### config.mk
export PLATFORM = asap7
export DESIGN_NAME = hazard_scoreboard
export DESIGN_NICKNAME = d
export VERILOG_FILES = /design/src/rtl/pipe_pkg.sv /design/src/rtl/hazard_scoreboard_tag_hit.sv /design/src/rtl/hazard_scoreboard.sv
export SDC_FILE = /design/constraint.sdc
export NUM_CORES = 1
export LEC_CHECK = 0
export BUFFER_PORTS_ARGS = -buffer_cell BUFx4_ASAP7_75t_R
export CORE_MARGIN = 1
export CORE_UTILIZATION = 60
export CORNER = TC
export CTS_BUF_LIST = BUFx4_ASAP7_75t_R BUFx8_ASAP7_75t_R
export DETAILED_ROUTE_END_ITERATION = 10
export GPL_TIMING_DRIVEN = 0
export PLACE_DENSITY_LB_ADDON = 0.3
export SYNTH_ARGS = -nofsm -noshare
export SYNTH_HDL_FRONTEND = slang
export SYNTH_SLANG_ARGS = --single-unit
### constraint.sdc
# times in ps, capacitances in fF
create_clock -name clk -period 500 [get_ports clk]
set_input_delay 100 -clock clk [delete_from_list [all_inputs] [get_ports clk]]
set_output_delay 100 -clock clk [all_outputs]
set_load 5 [all_outputs]
### src/rtl/pipe_pkg.sv
// Shared pipeline types: destination tags and
// forwarding select encodings.
package pipe_pkg;

  localparam int REG_W = 3;

  typedef struct packed {
    logic             v;
    logic [REG_W-1:0] rdst;
    logic             ld;
  } tag_t;

  localparam logic [1:0] NOF = 2'b00;
  localparam logic [1:0] MEF = 2'b10;
  localparam logic [1:0] WBF = 2'b11;

endpackage

### src/rtl/hazard_scoreboard_tag_hit.sv
// Compares the ID sources against one in-flight
// tag; hits only on a valid load destination.
module tag_hit
  import pipe_pkg::*;
(
  input  logic             id_valid,
  input  tag_t             slot,
  input  logic [REG_W-1:0] rsrc1,
  input  logic [REG_W-1:0] rsrc2,
  input  logic             use1,
  input  logic             use2,
  output logic             hit
);

  logic m1;
  logic m2;

  // source match against an unresolved load
  always_comb begin
    m1  = use1 && (rsrc1 == slot.rdst);
    m2  = use2 && (rsrc2 == slot.rdst);
    hit = id_valid && slot.v && slot.ld
       && (m1 || m2);
  end

endmodule

### src/rtl/hazard_scoreboard.sv
// Destination-tag scoreboard for EX/ME/WB with
// load-use bubble insertion and stall counter.
module hazard_scoreboard #(
  parameter int REG_W = 3,
  parameter int CNT_W = 16
) (
  input  logic             clk,
  input  logic             rst_n,
  input  logic             id_valid,
  input  logic [REG_W-1:0] id_rsrc1,
  input  logic [REG_W-1:0] id_rsrc2,
  input  logic             id_use1,
  input  logic             id_use2,
  input  logic             id_wen,
  input  logic [REG_W-1:0] id_rdst,
  input  logic             id_is_load,
  input  logic             mem_stall,
  input  logic             flush,
  output logic             stall,
  output logic             bubble,
  output logic             me_valid,
  output logic [REG_W-1:0] me_rdst,
  output logic             wb_valid,
  output logic [REG_W-1:0] wb_rdst,
  output logic [CNT_W-1:0] load_stall_cnt
);

  import pipe_pkg::*;

  tag_t             ex_q, ex_d;
  tag_t             me_q, me_d;
  logic             wb_v_q, wb_v_d;
  logic [REG_W-1:0] wb_rdst_q, wb_rdst_d;
  logic [CNT_W-1:0] cnt_q, cnt_d;
  logic             hit_ex;
  logic             hit_me;
  logic             load_hazard;

  tag_hit u_hit_ex (
    .id_valid (id_valid),
    .slot     (ex_q),
    .rsrc1    (id_rsrc1),
    .rsrc2    (id_rsrc2),
    .use1     (id_use1),
    .use2     (id_use2),
    .hit      (hit_ex)
  );

  tag_hit u_hit_me (
    .id_valid (id_valid),
    .slot     (me_q),
    .rsrc1    (id_rsrc1),
    .rsrc2    (id_rsrc2),
    .use1     (id_use1),
    .use2     (id_use2),
    .hit      (hit_me)
  );

  assign load_hazard = hit_ex || hit_me;

  // priority: freeze > flush > load bubble > advance
  always_comb begin
    ex_d      = ex_q;
    me_d      = me_q;
    wb_v_d    = wb_v_q;
    wb_rdst_d = wb_rdst_q;
    cnt_d     = cnt_q;
    stall     = 1'b0;
    bubble    = 1'b0;
    if (mem_stall) begin
      stall = 1'b1;
    end else begin
      wb_v_d    = me_q.v;
      wb_rdst_d = me_q.rdst;
      me_d      = ex_q;
      if (flush) begin
        bubble  = 1'b1;
        ex_d.v  = 1'b0;
        ex_d.ld = 1'b0;
      end else if (load_hazard) begin
        stall   = 1'b1;
        bubble  = 1'b1;
        ex_d.v  = 1'b0;
        ex_d.ld = 1'b0;
        if (!(&cnt_q)) cnt_d = cnt_q + 1'b1;
      end else begin
        ex_d.v    = id_valid && id_wen;
        ex_d.rdst = id_rdst;
        ex_d.ld   = id_is_load && id_valid
                 && id_wen;
      end
    end
  end

  // slot and counter registers, sync reset
  always_ff @(posedge clk) begin
    if (!rst_n) begin
      ex_q      <= '0;
      me_q      <= '0;
      wb_v_q    <= 1'b0;
      wb_rdst_q <= '0;
      cnt_q     <= '0;
    end else begin
      ex_q      <= ex_d;
      me_q      <= me_d;
      wb_v_q    <= wb_v_d;
      wb_rdst_q <= wb_rdst_d;
      cnt_q     <= cnt_d;
    end
  end

  assign me_valid       = me_q.v && !me_q.ld;
  assign me_rdst        = me_q.rdst;
  assign wb_valid       = wb_v_q;
  assign wb_rdst        = wb_rdst_q;
  assign load_stall_cnt = cnt_q;

endmodule

Word level (Yosys, flattened, before mapping)
Index checks and enable logic that the tools add are counted.
{"block": "totals", "register_bits": 30, "in_bits": 18, "elab_cells": 48, "output_inout_bits": 26}
{"block": "classes", "bitwise_logic": 4, "n_reduce_logical": 21, "muxes": 9, "n_eq_ne": 4, "n_addsub": 1}
{"operator": "adder 16 x 1 -> 16 bit (second input constant)", "count": 1}
{"operator": "AND reduction 16 bit", "count": 1}
{"operator": "logical AND 1 bit", "count": 14}
{"operator": "== test 3 bit", "count": 4}
{"operator": "2-to-1 mux 1 bit", "count": 9}
{"operator": "NOT 1 bit", "count": 4}
{"operator": "AND reduction 4 bit", "count": 1}
{"operator": "logical OR 1 bit", "count": 3}
{"operator": "AND reduction 3 bit", "count": 1}
{"operator": "logical NOT 1 bit", "count": 1}

Longest topological paths before layout
{"block": "logic_depth", "word_depth": 8, "ltp_mapped": 9}

Modules after synthesis
A second synthesis with hierarchy kept.
{"block": "unflattened", "cells_unflattened": 190, "hier_area_um2": 23.284}
{"module": "hazard_scoreboard", "seq_area_each_um2": 8.748, "area_each_um2": 20.572, "cells_each": 170, "instances": 1}
{"module": "tag_hit", "seq_area_each_um2": 0.000, "area_each_um2": 1.356, "cells_each": 10, "instances": 2}

Worst setup path before layout
No wires, ideal clock.
{"block": "synth_timing", "kind": "input -> output", "start": "input id_rsrc1[0]", "end": "output stall", "setup_slack_ps": 123.7, "arrival_ps": 276.3, "stages": 5, "path_cell_list": "XNOR2x2 OR4x1 AO21x1 NAND2x1 AO21x1"}
{"block": "synth_via", "elab_chain_len": 8}
{"item": "start, declared", "line_no": "hazard_scoreboard.sv:10", "rtl": "input logic [REG_W-1:0] id_rsrc1,"}
{"item": "== test 3 bit", "line_no": "hazard_scoreboard_tag_hit.sv:20", "rtl": "m1 = use1 && (rsrc1 == slot.rdst);"}
{"item": "logical AND 1 bit", "line_no": "hazard_scoreboard_tag_hit.sv:20"}
{"item": "logical OR 1 bit", "line_no": "hazard_scoreboard_tag_hit.sv:23", "rtl": "&& (m1 || m2);"}
{"item": "logical AND 1 bit", "line_no": "hazard_scoreboard_tag_hit.sv:23"}
{"item": "logical OR 1 bit (*)", "line_no": "hazard_scoreboard.sv:59", "rtl": "assign load_hazard = hit_ex || hit_me;"}
{"item": "2-to-1 mux 1 bit (*)", "line_no": "hazard_scoreboard.sv:80", "rtl": "end else if (load_hazard) begin"}
{"item": "2-to-1 mux 1 bit (*)", "line_no": "hazard_scoreboard.sv:76", "rtl": "if (flush) begin"}
{"item": "2-to-1 mux 1 bit (*)", "line_no": "hazard_scoreboard.sv:70", "rtl": "if (mem_stall) begin"}
{"item": "end, declared", "line_no": "hazard_scoreboard.sv:19", "rtl": "output logic stall,"}
Every way passes the cells marked *; elsewhere a longest branch is shown, timed or not.

Worst setup path after layout
{"block": "layout_timing", "start": "register ex_q[1] (netlist name)", "end": "output bubble"}
{"block": "layout_via", "elab_chain_len": 8}
{"item": "start, declared", "line_no": "hazard_scoreboard.sv:30", "rtl": "tag_t ex_q, ex_d;"}
{"item": "start signal, assigned", "line_no": "hazard_scoreboard.sv:98", "rtl": "ex_q <= '0;"}
{"item": "start signal, assigned", "line_no": "hazard_scoreboard.sv:104", "rtl": "ex_q <= ex_d;"}
{"item": "== test 3 bit (on tied branches)", "line_no": "hazard_scoreboard_tag_hit.sv:20, hazard_scoreboard_tag_hit.sv:21"}
{"item": "logical AND 1 bit (on tied branches)", "line_no": "hazard_scoreboard_tag_hit.sv:20, hazard_scoreboard_tag_hit.sv:21"}
{"item": "logical OR 1 bit (*)", "line_no": "hazard_scoreboard_tag_hit.sv:23"}
{"item": "logical AND 1 bit (*)", "line_no": "hazard_scoreboard_tag_hit.sv:23"}
{"item": "logical OR 1 bit (*)", "line_no": "hazard_scoreboard.sv:59"}
{"item": "2-to-1 mux 1 bit (*)", "line_no": "hazard_scoreboard.sv:80"}
{"item": "2-to-1 mux 1 bit (*)", "line_no": "hazard_scoreboard.sv:76"}
{"item": "2-to-1 mux 1 bit (*)", "line_no": "hazard_scoreboard.sv:70"}
{"item": "end, declared", "line_no": "hazard_scoreboard.sv:20", "rtl": "output logic bubble,"}
Marks and branches as above.

==> impl_results.md <==
* Detail Placement HPWL at 380 microns
* Crit share post-route at 88.9%
* Die W at 8.45 microns
* Num ports at 44
* Clk_skew at 3.51 ps
* Synth area leader: DFFHQNx1
* Initial DRC count at 40
* DP Area at 30.6 sq um
* Core outline area at 39.6 sq um
* Sequential fraction of design power at 49.1%
* ANT nets after route at 0
* Tot Pwr at 153 uW
* Worst Path Max Fanout at 8
* Setup crit start kind: flop
* Nets at 262
* Total CTS buffers at 5
* Total congestion overflow at 0
* Share of cells above drive strength 1 at 47.8%
* Min Hold Slack at 63.1 ps
* DRC Markers at 0
* Post-layout minimum cycle time at 444 ps
* Clk root buf: BUFx4
* Sequential element share of the synthesized area at 35.0%
* Peak supply drop at 1.51 mV
* CTS Hold Buffers Added at 0
* CTS sink count at 30
* First-pass GRT wire length at 791 microns
* H-tree depth at 2
* WL/cell at 1.65 microns
* Non-Filler Instances at 291
* Status: finished clean
* Internal power at 116 uW
* Synth top area share at 35.0%
* Via Count at 1940
* Clock transition at path regs at 20 ps
* Post-Route WL at 481 microns
* 1st-pass router iterations at 3
* Mapped Cells at 195
* Count of cell types in the netlist at 31
* DP Worst Slack at 72.7 ps
* Worst skew pair latency at 55 ps
* Ys Warns at 1
* Final Wtd Congestion at 0.518
* Dpl cells at 283
* Vias in the first global route at 1817
* Max Freq at 2250 MHz
* Switching power at 37.2 uW
* Crit path capture type: primary output
* Top cells by area, synth: DFFHQNx1, XNOR2x2, OA211x2
* GR Util All Layers at 9.03%
* Static Leakage at 31.1 nW
* Hold Vio Cnt, Final at 0
* Post-CTS Setup Repair Bufs at 0
* Syn Area/Cell at 0.128 sq um
* Clock power share at 34.9%
* Syn Nets at 213
* Most common cell after layout, fill and taps aside: BUFx4
* Largest net degree at the start of global routing at 11
* Worst EP arrival at 344 ps
* Final core occ at 79.5%
* Chip height at 8.45 microns
* Final setup TNS at 0 ps
* Final setup viols at 0
* Clk buf depth at 2
* DIE AREA at 71.4 sq um
* Kind of path behind the tightest hold check: reg2reg
* CTS tree: done
* I/O Buffers at 42
* Worst Slack Setup Final at 55.7 ps
* Critical path required time at 400 ps
* Rel. slew slack at 77.0%
* RSZ-0062 raised after global routing: no
* Post-DR vias/cell at 6.67
* Layout area overhead at 25.9%
* Ys async rst share at 0%
* Resized cells post-CTS at 0
* Slew @ Worst Pin at 73.6 ps
* N_diodes at 0
* Initial core utilization at 63.1%
* Kind of critical path: reg2out
* Switching share of power at 24.4%
* Commonest non-fill, non-tap cells in the layout: BUFx4, INVx1, DFFHQNx1, OA211x2, OR4x1
* Top FF cell, synth: DFFHQNx1
* Seq cells post-synth at 30
* Cell Pwr Density at 4860 mW/mm^2
* Synthesized area at 25.0 sq um
* Cell row count at 23
* Max Slew Vio Count at 0
* MaxCap Viol Count at 0
* Final Instance Area at 31.4 sq um
* Comb power frac at 16.0%
==> final timing paths <==
kind	start	end	slack (ps)	cells after the start
worst max-delay path	ex_q[1]$_SDFFE_PN0P_	bubble	56	6
worst min-delay path	load_stall_cnt[14]$_SDFFE_PN0P_	load_stall_cnt[14]$_SDFFE_PN0P_	63	1
worst max register to register	ex_q[1]$_SDFFE_PN0P_	load_stall_cnt[1]$_SDFFE_PN0P_	186	7
worst min register to register	load_stall_cnt[14]$_SDFFE_PN0P_	load_stall_cnt[14]$_SDFFE_PN0P_	63	1
==> power by group through the flow <==
stage	registers, mW	clock network, mW	logic [mW]
4_1_cts	0.0751	0.0533	0.0244
2_1_floorplan	0.0776	0	0.0164
5_1_grt	0.0752	0.0559	0.0252
6_report	0.0751	0.0532	0.0244
3_5_place_dp	0.0779	0	0.0243
3_3_place_gp	0.0778	0	0.0240
==> sequential cells by signal, summed over array words and instances, names as in the netlist <==
name            flops
ex_q                5
load_stall_cnt     16
me_q                2
me_rdst             3
wb_rdst             3
wb_valid            1
==> synthesized netlist by cell type (3+ instances only) <==
cell / count
INVx1: 33
DFFHQNx1: 30
OA211x2: 16
OR4x1: 14
XNOR2x2: 12
OA21x2: 11
NAND2x1: 10
BUFx2: 7
AO21x1: 6
NOR2x1: 6
OR2x2: 6
OR3x1: 6
AND3x1: 4
OAI21x1: 4
AND4x1: 3
BUFx6f: 3
NOR3x1: 3
==> routing by layer <==
| metal | wire [microns] | up-vias | global-route usage [%] | part of all wire (%) |
|---|---|---|---|---|
| M3 | 231 | 112 | 17.5 | 48 |
| M6 | 0 | 0 | 0 | 0 |
| M4 | 44 | 31 | 4.08 | 9.1 |
| M7 | 0 | - | 0 | 0 |
| M1 | - | 763 | - | - |
| M2 | 182 | 1034 | 18.8 | 38 |
| M5 | 23 | 0 | 3.97 | 4.8 |
==> final cells by class <==
| type | count | area [sq um] |
|---|---|---|
| buffer | 13 | 1.39 |
| inverter | 33 | 1.44 |
| multi-input combinational | 119 | 13.4 |
| clock inverter | 1 | 0.0583 |
| clock buffer | 7 | 0.787 |
| tap | 46 | 1.34 |
| sequential | 30 | 8.75 |
| fill | 193 | 8.12 |
| timing repair buffer | 42 | 4.29 |
==> kinds of logic (layout without fill, tap and decap cells) <==
logic type / after synthesis / after routing / synth area share [%]
and+or+nand+nor: 60 / 60 / 23.7
AOI/OAI and AO/OA: 46 / 46 / 21.5
buffers and inverters: 46 / 96 / 11.3
DFF: 30 / 30 / 35.0
xor gates and xnor gates: 13 / 13 / 8.41
==> worst max-delay path, stage by stage, from the launching register on <==
cell,delay (ps)
DFFHQNx1,73
XNOR2x2,44
OR4x1,44
AO21x1,26
NAND2x1,39
OA21x2,34
BUFx4,29
Power figures use the tool's default switching activity.
